### config.mk
export PLATFORM = ihp-sg13g2
export DESIGN_NAME = node_accum
export DESIGN_NICKNAME = d
export VERILOG_FILES = /design/src/rtl/node_accum.sv
export SDC_FILE = /design/constraint.sdc
export NUM_CORES = 1
export LEC_CHECK = 0
export BUFFER_PORTS_ARGS = -buffer_cell sg13g2_buf_2
export CAP_MARGIN = 20
export CORE_UTILIZATION = 35
export CTS_CLUSTER_DIAMETER = 60
export DETAILED_ROUTE_END_ITERATION = 16
export PLACE_DENSITY = 0.55
export SYNTH_ARGS = -nofsm -noshare
export SYNTH_HDL_FRONTEND = slang
export SYNTH_SLANG_ARGS = --single-unit
### constraint.sdc
create_clock -name i_clk -period 3.9 [get_ports i_clk]
set_input_delay 0.78 -clock i_clk [delete_from_list [all_inputs] [get_ports i_clk]]
set_output_delay 0.78 -clock i_clk [all_outputs]
set_load 0.1 [all_outputs]
### src/rtl/node_accum.sv
// Per-node path-count accumulator: sums matching filtered arrivals, then emits one request per successor.
// Cfg or last arrival to first request: 1 cycle; a request holds stable while i_req_rdy is low.
module node_accum #(
  parameter  int PAYLOAD_WIDTH = 16,
  parameter  int MAX_OUT       = 8,
  parameter  int INDEG_W       = 8,
  localparam int OUTDEG_W      = $clog2(MAX_OUT + 1)
) (
  input  logic                      i_clk,
  input  logic                      i_rst,
  input  logic                      i_cfg_vld,
  input  logic [11:0]               i_cfg_node,
  input  logic                      i_cfg_src,
  input  logic [INDEG_W-1:0]        i_cfg_indeg,
  input  logic [OUTDEG_W-1:0]       i_cfg_outdeg,
  input  logic [12*MAX_OUT-1:0]     i_cfg_succ,
  output logic [11:0]               o_target_node,
  input  logic                      i_filt_vld,
  input  logic [PAYLOAD_WIDTH-1:0]  i_filt_paths,
  input  logic [11:0]               i_filt_nodenum,
  output logic                      o_req_vld,
  input  logic                      i_req_rdy,
  output logic [PAYLOAD_WIDTH-1:0]  o_req_paths,
  output logic [11:0]               o_req_nodenum,
  output logic                      o_busy,
  output logic                      o_done,
  output logic [PAYLOAD_WIDTH-1:0]  o_result,
  output logic                      o_ovf,
  output logic                      o_err
);

  localparam logic [1:0] S_IDLE  = 2'd0;
  localparam logic [1:0] S_ACCUM = 2'd1;
  localparam logic [1:0] S_EMIT  = 2'd2;
  localparam logic [1:0] S_DONE  = 2'd3;

  logic [1:0]               state;
  logic [11:0]              node_q;
  logic [INDEG_W-1:0]       indeg_q;
  logic [OUTDEG_W-1:0]      outdeg_q;
  logic [12*MAX_OUT-1:0]    succ_q;
  logic [PAYLOAD_WIDTH-1:0] acc;
  logic [INDEG_W-1:0]       cnt;
  logic [OUTDEG_W-1:0]      idx;
  logic                     ovf_q;
  logic                     err_q;

  logic                     arrival;
  logic [PAYLOAD_WIDTH:0]   acc_sum;
  logic [INDEG_W-1:0]       cnt_inc;
  logic [11:0]              succ_sel;

  assign arrival = i_filt_vld && (i_filt_nodenum == node_q);
  assign acc_sum = {1'b0, acc} + {1'b0, i_filt_paths};
  assign cnt_inc = cnt + 1'b1;

  always_comb begin
    succ_sel = '0;
    for (int i = 0; i < MAX_OUT; i++) begin
      if (idx == OUTDEG_W'(i)) succ_sel = succ_q[i*12 +: 12];
    end
  end

  always_ff @(posedge i_clk or posedge i_rst) begin
    if (i_rst) begin
      state    <= S_IDLE;
      node_q   <= '0;
      indeg_q  <= '0;
      outdeg_q <= '0;
      succ_q   <= '0;
      acc      <= '0;
      cnt      <= '0;
      idx      <= '0;
      ovf_q    <= 1'b0;
      err_q    <= 1'b0;
    end else begin
      case (state)
        S_ACCUM: begin
          if (arrival) begin
            acc <= acc_sum[PAYLOAD_WIDTH-1:0];
            cnt <= cnt_inc;
            if (acc_sum[PAYLOAD_WIDTH]) ovf_q <= 1'b1;
            if (cnt_inc == indeg_q) state <= (outdeg_q != '0) ? S_EMIT : S_DONE;
          end
        end
        S_EMIT: begin
          if (arrival) err_q <= 1'b1;
          if (i_req_rdy) begin
            idx <= idx + 1'b1;
            if (idx == outdeg_q - 1'b1) state <= S_DONE;
          end
        end
        default: begin
          // A cfg load in the same cycle as a stray arrival wins: flags start clean.
          if (i_cfg_vld) begin
            node_q   <= i_cfg_node;
            indeg_q  <= i_cfg_indeg;
            outdeg_q <= i_cfg_outdeg;
            succ_q   <= i_cfg_succ;
            acc      <= {{(PAYLOAD_WIDTH-1){1'b0}}, i_cfg_src};
            cnt      <= '0;
            idx      <= '0;
            ovf_q    <= 1'b0;
            err_q    <= 1'b0;
            if (i_cfg_indeg != '0)       state <= S_ACCUM;
            else if (i_cfg_outdeg != '0) state <= S_EMIT;
            else                         state <= S_DONE;
          end else if (arrival) begin
            err_q <= 1'b1;
          end
        end
      endcase
    end
  end

  assign o_target_node = node_q;
  assign o_req_vld     = (state == S_EMIT);
  assign o_req_paths   = (state == S_EMIT) ? acc : '0;
  assign o_req_nodenum = (state == S_EMIT) ? succ_sel : '0;
  assign o_busy        = (state == S_ACCUM) || (state == S_EMIT);
  assign o_done        = (state == S_DONE);
  assign o_result      = acc;
  assign o_ovf         = ovf_q;
  assign o_err         = err_q;

endmodule
==> impl_results.md, run 1 <==
* Deepest level of the CTS H-tree at 5
* R2R cell count at 11
* Root Buffer: buf_8
* Post-Syn Area at 14000 µm²
* Slew HR at 0.660
* CP Launch Type: register
* Max-fanout violation count at 1
* Dpl ws at 1.11 ns
* VDD IR max at 6200 µV
* Leading post-synthesis cells by cell area: dfrbpq_1, mux2_1, a22oi_1
* Layout area overhead at 25.4%
* HP Start: o_err$_DFFE_PP0N_
* Syn Area/Cell at 19.1 µm²
* Post-Syn Nets at 889
* Drt initial violations at 357
* Pin count of the biggest net entering global routing at 17
* Total global routing overflow at 0
* DIE WIDTH at 235 µm
* Post-CTS setup buffers at 0
* P per Cell Area at 227 nW/µm²
* Total Wirelength at 34.5 mm
* Top FF cell, synth: dfrbpq_1
* Period utilization at 0.770
* Slew Viols, Final at 0
* CTS tree: built
* WHS at 0.282 ns
* Crit Path Max Fanout at 7
* Ys Warns at 1
* Area leader, netlist: dfrbpq_1
* Slew @ Worst Pin at 0.852 ns
* Num ports at 215
* Clk_skew at 0.00418 ns
* Status: finished with violations
* Fin. Hold Viols at 0
* Final HPWL DP at 27.4 mm
* N_taps at 0
* Total power at 3.99 mW
* Worst R2R End: o_result[15]$_DFFE_PP0P_
* Final setup fails at 0
* ANT cells at 0
* Placed Cells at 964
* IO Port Bufs at 214
* Min-Delay Path Class: reg2reg
* P_leak at 1460 nW
* Latest clock arrival within the worst-skew pair at 0.37 ns
* Layout Cells excl Fill at 1021
* Maximum clock frequency at 333 MHz
* Routed Antenna Nets at 0
* Reg2reg start: o_result[1]$_DFFE_PP0P_
* Initial antenna violation count at 0
* Wire per inst at 33.8 µm
* Hold EP: o_err$_DFFE_PP0N_
* R2R setup slack at 1.72 ns
* Crit path arrival time at 2.22 ns
* Synth Register Bits at 152
* Share of cells above drive strength 1 at 0.270
* Vias/cell at 6.15
* Routed vias at 6280
* Mapped Cells at 735
* Final setup slack of the worst path at 0.898 ns
* GRT Overall Usage at 0.0825
* Placer Congestion at 0.557
* RSZ-0062 raised after global routing: no
* Top cell type's share of synthesized area at 0.531
* Setup TNS at 0 ns
* Fin crit period at 3.00 ns
* DRT Pass-1 Iters at 4
* Chip Height at 235 µm
* Most common library cells after synthesis: dfrbpq_1, mux2_1, a22oi_1, o21ai_1, nor2_1
* Vias in the first global route at 6868
* Nature of the critical path endpoint: output pin
* Count leader, synth: dfrbpq_1
* DRC viols at 0
* Die area at 55300 µm²
* Post-CTS sizing at 0
* Nets at 1169
* Seq/Total Area, Yosys at 0.531
* Number of distinct library cells after synthesis at 33
* Failing checks: max-fanout violations
* Total CTS buffers at 49
* CTS Hold Bufs at 0
* Max-cap violations at 0
* Cell Rows at 52
* CP Class: reg2out
* Clk slew on worst S/H paths at 0.03 ns
* First-pass GRT wire length at 51.0 mm
* Initial Util at 0.357
* CTS sink count at 152
* Hold Crit Depth at 2
* Core area at 39200 µm²
* Critical Path RT at 3.12 ns
* Clock buffer depth at 3
[layout by cell type, fill, tap and decap left out]
cell,instances
a221oi_1,4
buf_1,59
buf_2,219
a22oi_1,55
nand3b_1,1
nor2b_1,5
a21o_1,13
nor2_2,3
nor4_1,8
nor2_1,45
and4_1,1
o21ai_1,55
nand4_1,19
buf_16,16
nor3_2,1
and3_1,2
nand3_1,13
a21oi_1,22
buf_8,33
dfrbpq_1,152
and2_1,32
nand2b_1,8
nor2b_2,1
nand2_1,43
and3_2,1
or2_2,1
inv_1,26
xnor2_1,24
nor3_1,17
xor2_1,15
a21oi_2,1
or2_1,5
mux2_1,121
[area by class of cell]
type                       instances  area, µm²
timing repair buffer             278       2410
multi-input combinational        516       6090
clock inverter                     8       43.5
fill                            2357      21600
inverter                          18       98.0
sequential                       152       7450
clock buffer                      49       1500
[stage by stage]
step	cell area, µm²	utilization
2_1_floorplan	14000	-
3_3_place_gp	16100	0.409
3_5_place_dp	16100	0.409
4_1_cts	17600	0.448
5_1_grt	17600	0.448
6_report	17600	0.448
[worst max-delay path by stage]
| stage | startpoint | to | slack, ns | depth (start not counted) |
|---|---|---|---|---|
| 2_1_floorplan | i_rst | cnt[0]$_DFFE_PP0P_ | 0.32 | 1 |
| 3_3_place_gp | i_filt_paths[1] | o_result[15]$_DFFE_PP0P_ | 1.15 | 12 |
| 3_5_place_dp | i_filt_nodenum[11] | o_result[9]$_DFFE_PP0P_ | 1.11 | 11 |
| 4_1_cts | idx[3]$_DFFE_PP0P_ | o_req_nodenum[7] | 0.85 | 7 |
| 5_1_grt | idx[3]$_DFFE_PP0P_ | o_req_nodenum[7] | 0.67 | 7 |
| 6_report | idx[0]$_DFFE_PP0P_ | o_req_nodenum[11] | 0.90 | 7 |
[where the power goes]
group | switching, mW | internal [mW]
clock network | 0.545 | 1.22
logic | 0.0631 | 0.0540
registers | 0.000829 | 2.10
[worst max-delay path, cell delays in order (launching register included)]
cell and delay (ns):
dfrbpq_1 0.20, buf_1 0.13, nor4_1 0.71, buf_2 0.29, a22oi_1 0.09, nand4_1 0.08
and2_1 0.13, buf_2 0.23
[flip-flops by register name (all words and copies together) (netlist names)]
name,cells
o_err,1
state,2
succ_q,96
outdeg_q,4
o_ovf,1
o_result,16
indeg_q,8
o_target_node,12
idx,4
cnt,8
[routing by layer]
| metal | up-vias | wire length (µm) | track usage |
|---|---|---|---|
| Metal1 | 3313 | - | - |
| Metal2 | 2888 | 17000 | 0.187 |
| Metal3 | 79 | 16800 | 0.146 |
| Metal4 | 0 | 646 | 0 |
| Metal5 | - | 0 | 0 |
[cell families after synthesis]
kind of cell | Yosys count | share of synthesized area
compound gates | 150 | 0.109
xor+xnor | 39 | 0.0404
flops | 152 | 0.531
simple gates | 206 | 0.128
mux | 121 | 0.156
buf+inv | 67 | 0.0350
(Power assumes the default switching activity.)
==> run 2, diff against run 1 <==
Clock period 3.9 ns to 2.9 ns, I/O delays scaled along.
==> run 2 against run 1 <==
The flow still finishes with violations (max-fanout violations); clock skew is 0.0044 ns higher; cell area up 0.60%; sequential power up 35%; sequential share of layout area down 0.25 points; register-to-register slack worse by 0.83 ns; global-route usage is essentially flat; critical path depth increased by 1; worst setup slack worse by 0.69 ns; critical endpoint is now o_req_nodenum[10].
==> impl_results.md, run 2 (synthesis results as in run 1) <==
* Vias in the first global route at 7084 (+3.1%)
* Routed vias at 6321 (+0.65%)
* RSZ-0062 raised after global routing: no
* ANT cells at 0 (unchanged)
* WL Metal2 at 17.2 mm (+1.4%)
* N_taps at 0 (unchanged)
* Slew @ Worst Pin at 0.583 ns (-0.270 ns)
* Die area at 55300 µm² (unchanged)
* Final setup slack of the worst path at 0.203 ns (-0.695 ns)
* Latest clock arrival within the worst-skew pair at 0.37 ns (about the same)
* Wire per inst at 33.5 µm (-0.72%)
* Most flops, register: succ_q
* Commonest non-fill, non-tap cells in the layout: buf_2, dfrbpq_1, mux2_1
* Maximum clock frequency at 371 MHz
* Max incr delay on CP at 0.44 ns (-0.27 ns)
* Post-layout util at 0.451 (+0.00268)
* CTS sink count at 152 (unchanged)
* Worst path top cell family by delay: simple AND/OR/NAND/NOR gates
* CP Buf/Inv Count at 3 (unchanged)
* Dpl ws at 0.499 ns (-0.607 ns)
* Total Wirelength at 34.6 mm (+0.45%)
* Worst path cell trace: buf_1, nand2_1, nor3_1, buf_2, a22oi_1, nand4_1, and2_1, buf_2
* Slew Viols, Final at 0 (unchanged)
* R2R setup slack at 0.89 ns (-0.83 ns)
* Hold Crit Depth at 2 (unchanged)
* Initial Util at 0.357 (unchanged)
* Net Sw Frac at 0.155 (+0.00255)
* Max-fanout violation count at 1 (unchanged)
* Root Buffer: buf_8
* Status: finished with violations
* First-pass GRT wire length at 51.4 mm (+0.85%)
* Drt initial violations at 298 (-17%)
* CTS tree: built
* Clock power frac at 0.445 (+0.002)
* VDD IR max at 6730 µV (+8.5%)
* Most frequent CP cell: buf_2
* Nature of the critical path endpoint: output pin
* Max-cap violations at 0 (unchanged)
* Period utilization at 0.930
* Layout area overhead at 26.2%
* P_int at 4.54 mW (+35%)
* Total CTS buffers at 49 (unchanged)
* Initial antenna violation count at 0 (unchanged)
* Min-Delay Path Class: reg2reg
* Share of cells above drive strength 1 at 0.274 (+0.00364)
* Metal3 Wirelength at 17.1 mm (+1.4%)
* Final setup fails at 0 (unchanged)
* DRT Pass-1 Iters at 4 (unchanged)
* Pin count of the biggest net entering global routing at 17 (unchanged)
* Reg power frac at 0.526 (about the same)
* Slowest CP cell: nor3_1
* Post-CTS sizing at 0 (unchanged)
* CP Depth at 8 (+1)
* Worst setup path start: idx[0]$_DFFE_PP0P_
* HP Start: o_err$_DFFE_PP0N_
* Final HPWL DP at 27.4 mm (about the same)
* Clk_skew at 0.00854 ns (+0.00436 ns)
* Clock buffer depth at 3 (unchanged)
* Fin. Hold Viols at 0 (unchanged)
* Setup TNS at 0 ns (unchanged)
* Deepest level of the CTS H-tree at 5 (unchanged)
* Commonest non-fill, non-tap cell in the layout: buf_2
* Crit Path Max Fanout at 8 (+1)
* Total global routing overflow at 0 (unchanged)
* IO Port Bufs at 214 (unchanged)
* CP Launch Type: register
* Placer Congestion at 0.559 (+0.43%)
* Critical Path RT at 2.32 ns (-0.80 ns)
* Nets at 1181 (+1.0%)
* Fin crit period at 2.70 ns
* CTS Hold Bufs at 0 (unchanged)
* P_leak at 1460 nW (+0.13%)
* DR WL Metal4 at 312 µm (-52%)
* Post-CTS setup buffers at 0 (unchanged)
* CP Class: reg2out
* Routed Antenna Nets at 0 (unchanged)
* Vias/cell at 6.12 (-0.52%)
* Failing checks: max-fanout violations
* Cell Rows at 52 (unchanged)
* Core area at 39200 µm² (unchanged)
* Comb pwr share at 0.029 (about the same)
* Max reg flops at 96 (unchanged)
* Clk slew on worst S/H paths at 0.03 ns (about the same)
* Reg2reg start: o_result[1]$_DFFE_PP0P_
* Slew HR at 0.768 (+0.108)
* Chip Height at 235 µm (unchanged)
* P per Cell Area at 304 nW/µm² (+34%)
* GRT Overall Usage at 0.0825 (about the same)
* R2R cell count at 12 (+1)
* Net Sw Power at 0.835 mW (+37%)
* DRC viols at 0 (unchanged)
* DIE WIDTH at 235 µm (unchanged)
* Crit path arrival time at 2.12 ns (-0.10 ns)
* Hold EP: o_err$_DFFE_PP0N_
* Worst R2R End: o_result[15]$_DFFE_PP0P_
* Num ports at 215 (unchanged)
-- run 2: changes by cell type in the layout (fill, tap and decap cells not counted), sizes merged --
cell and change:
buf +12
-- run 2: worst max path at each step --
stage | to | slack (ns)
2_1_floorplan | cnt[0]$_DFFE_PP0P_ | 0.79
3_3_place_gp | o_result[15]$_DFFE_PP0P_ | 0.55
3_5_place_dp | o_result[15]$_DFFE_PP0P_ | 0.50
4_1_cts | o_req_nodenum[10] | 0.18
5_1_grt | o_req_nodenum[10] | 0.002
6_report | o_req_nodenum[10] | 0.20
-- run 2: final cells by class --
type                       instances  area [µm²]
multi-input combinational        516        6090
inverter                          18        99.8
sequential                       152        7450
clock inverter                     8        43.5
fill                            2334       21500
clock buffer                      49        1500
timing repair buffer             290        2520
-- run 2: through the flow --
step / hold slack [ns] / power [mW] / instance area, µm² / std cells
3_3_place_gp: 0.273 / 3.01 / 16200 / 976
4_1_cts: 0.290 / 5.41 / 17700 / 1033
5_1_grt: 0.309 / 5.52 / 17700 / 1033
6_report: 0.283 / 5.38 / 17700 / 1033
3_5_place_dp: 0.282 / 3.01 / 16200 / 976
2_1_floorplan: 0.291 / 2.91 / 14000 / 735
-- run 2: worst register-to-register path: cells and delay by family (launching register included) --
| kind | cells | stage delay (ns) |
|---|---|---|
| AO/OA/AOI/OAI | 5 | 0.87 |
| AND/OR/NAND/NOR | 6 | 0.61 |
| flip-flops | 1 | 0.26 |
| buffers and inverters | 1 | 0.16 |
-- run 2: power by group through the flow --
| stage | Combinational, mW | Clock, mW | Sequential [mW] |
|---|---|---|---|
| 2_1_floorplan | 0.0518 | 0 | 2.86 |
| 3_3_place_gp | 0.160 | 0 | 2.85 |
| 3_5_place_dp | 0.159 | 0 | 2.85 |
| 4_1_cts | 0.160 | 2.42 | 2.83 |
| 5_1_grt | 0.174 | 2.52 | 2.83 |
| 6_report | 0.158 | 2.39 | 2.83 |
-- run 2: per-layer routing --
layer	up-vias	global-route usage	part of all wire
Metal5	-	0	0
Metal4	0	0	0.0090
Metal3	65	0.148	0.49
Metal2	2921	0.185	0.50
Metal1	3335	-	-
==> run 3, diff against run 2 <==
Settings changed: REMOVE_ABC_BUFFERS from default to 1.
==> run 3 against run 2 <==
First-iteration DRC count decreased by 2.7%; largest cell class unchanged; non-clock buffer count increased by 2; worst setup slack improved by 0.098 ns; the flow still finishes with violations (max-fanout violations); hold slack improved by 0.0012 ns; global-route usage decreased by 0.32 points; core utilization about the same; cell area about the same; clock-buffer cell count unchanged; via count increased by 0.14%; wire length decreased by 3.5%; highest routed layer unchanged; combinational power about the same.
==> impl_results.md, run 3 (synthesis results as in run 1) <==
* Share of cells above drive strength 1 at 0.268 (-0.00633)
* Post-CTS sizing at 0 (unchanged)
* Initial antenna violation count at 0 (unchanged)
* Max reg flops at 96 (unchanged)
* Fin area at 17700 µm² (about the same)
* DRT Pass-1 Iters at 4 (unchanged)
* VDD IR max at 4780 µV (-29%)
* Final HPWL DP at 26.2 mm (-4.5%)
* Failing checks: max-fanout violations
* WL Metal2 at 16.9 mm (-1.7%)
* CTS Hold Bufs at 0 (unchanged)
* Metal3 Wirelength at 15.9 mm (-6.8%)
* RSZ-0062 raised after global routing: no
* Pin count of the biggest net entering global routing at 17 (unchanged)
* DIE WIDTH at 235 µm (unchanged)
* Nets at 1183 (+0.17%)
* N_taps at 0 (unchanged)
* Min-Delay Path Class: reg2reg
* Post-DP Area at 16200 µm² (about the same)
* CP Class: reg2out
* Layout area overhead at 26.3% (about the same)
* Core area at 39200 µm² (unchanged)
* Vias in the first global route at 6864 (-3.1%)
* Max-cap violations at 0 (unchanged)
* Commonest non-fill, non-tap cells in the layout: buf_2, dfrbpq_1, mux2_1
* Clk slew on worst S/H paths at 0.03 ns (about the same)
* Slew @ Worst Pin at 0.531 ns (-0.0512 ns)
* Wire per inst at 32.3 µm (-3.7%)
* First-pass GRT wire length at 49.9 mm (-3.0%)
* Total Wirelength at 33.4 mm (-3.5%)
* Initial Util at 0.357 (unchanged)
* Routed vias at 6330 (+0.14%)
* Most flops, register: succ_q
* Maximum clock frequency at 385 MHz (+3.8%)
* Fin crit period at 2.60 ns (-0.0977 ns)
* GRT Overall Usage at 0.0793 (-0.00321)
* Drt initial violations at 290 (-2.7%)
* Status: finished with violations
* Root Buffer: buf_8
* Total global routing overflow at 0 (unchanged)
* Die area at 55300 µm² (unchanged)
* Clk_skew at 0.00679 ns (-0.00175 ns)
* CTS sink count at 152 (unchanged)
* Crit path arrival time at 2.02 ns (-0.10 ns)
* Fin. Hold Viols at 0 (unchanged)
* Nature of the critical path endpoint: output pin
* Setup TNS at 0 ns (unchanged)
* IO Port Bufs at 214 (unchanged)
* Post-CTS setup buffers at 0 (unchanged)
* Routed Antenna Nets at 0 (unchanged)
* Final setup fails at 0 (unchanged)
* Period utilization at 0.896 (-0.0337)
* Crit Path Max Fanout at 8 (unchanged)
* Commonest non-fill, non-tap cell in the layout: buf_2
* Placer Congestion at 0.541 (-3.3%)
* Total CTS buffers at 49 (unchanged)
* Cell Rows at 52 (unchanged)
* Vias/cell at 6.12 (about the same)
* CP Launch Type: register
* Layout fillers at 2343 (+0.39%)
* Area taken by multi-input logic gates at 6090 µm² (unchanged)
* Deepest level of the CTS H-tree at 5 (unchanged)
* Num ports at 215 (unchanged)
* WHS at 0.285 ns (+0.00124 ns)
* Post-layout util at 0.451 (about the same)
* DRC viols at 0 (unchanged)
* ANT cells at 0 (unchanged)
* Critical Path RT at 2.32 ns (about the same)
* P_leak at 1460 nW (about the same)
* Max-fanout violation count at 1 (unchanged)
* Storage element area at 7450 µm² (unchanged)
* DR WL Metal4 at 553 µm (+77%)
* Clock buffer depth at 3 (unchanged)
* Latest clock arrival within the worst-skew pair at 0.37 ns (about the same)
* Slew HR at 0.788 (+0.0204)
* P per Cell Area at 303 nW/µm² (-0.39%)
* Slew Viols, Final at 0 (unchanged)
* Chip Height at 235 µm (unchanged)
* CTS tree: built
[run 3: cell count changes in the layout (fill, tap and decap cells not counted)]
| cell | previous run | this run |
|---|---|---|
| buf_4 | 1 | 3 |
| inv_1 | 25 | 26 |
| buf_2 | 224 | 217 |
| inv_2 | 1 | 0 |
| buf_1 | 65 | 72 |
[run 3: area by class of cell]
cell class | count | area share
Clock buffer | 49 | 0.0849
Sequential cell | 152 | 0.420
Clock inverter | 8 | 0.00246
Timing Repair Buffer | 292 | 0.143
Multi-Input combinational cell | 516 | 0.344
Inverter | 18 | 0.00553
[run 3: report_power, final]
part,internal (mW),switching (mW),total (mW)
Clock,1.64,0.736,2.38
Sequential,2.83,0.00112,2.83
Combinational,0.0731,0.0828,0.156
[run 3: path summary, 6_finish.rpt]
kind | start | endpoint | slack [ns] | depth (start not counted)
hold / removal | o_err$_DFFE_PP0N_ | o_err$_DFFE_PP0N_ | 0.28 | 2
max in group asynchronous | i_rst | succ_q[14]$_DFFE_PP0P_ | 1.60 | 5
setup / recovery | idx[3]$_DFFE_PP0P_ | o_req_nodenum[8] | 0.30 | 7
hold reg to reg | o_err$_DFFE_PP0N_ | o_err$_DFFE_PP0N_ | 0.28 | 2
min in group asynchronous | i_rst | o_target_node[1]$_DFFE_PP0P_ | 0.72 | 3
setup reg to reg | o_result[1]$_DFFE_PP0P_ | o_result[15]$_DFFE_PP0P_ | 0.91 | 12
[run 3: through the flow]
stage / setup WS, ns / total power [mW] / instances
floorplan: -0.477 / 2.92 / 686
global placement: 0.535 / 3.01 / 978
detailed placement: 0.508 / 3.01 / 978
CTS: 0.276 / 5.39 / 1035
global route: 0.134 / 5.51 / 1035
finish: 0.301 / 5.36 / 1035
[run 3: critical path, cell delays in order, from the launching register on]
cell and delay (ns):
dfrbpq_1 0.25, nand2b_1 0.16, nor3_1 0.44, buf_4 0.29, a22oi_1 0.08, nand4_1 0.08, and2_1 0.12, buf_2 0.22
[run 3: layer usage]
layer	share of wire	global-route usage
Metal2	0.51	0.185
Metal3	0.48	0.137
Metal4	0.017	0
Metal5	0	0
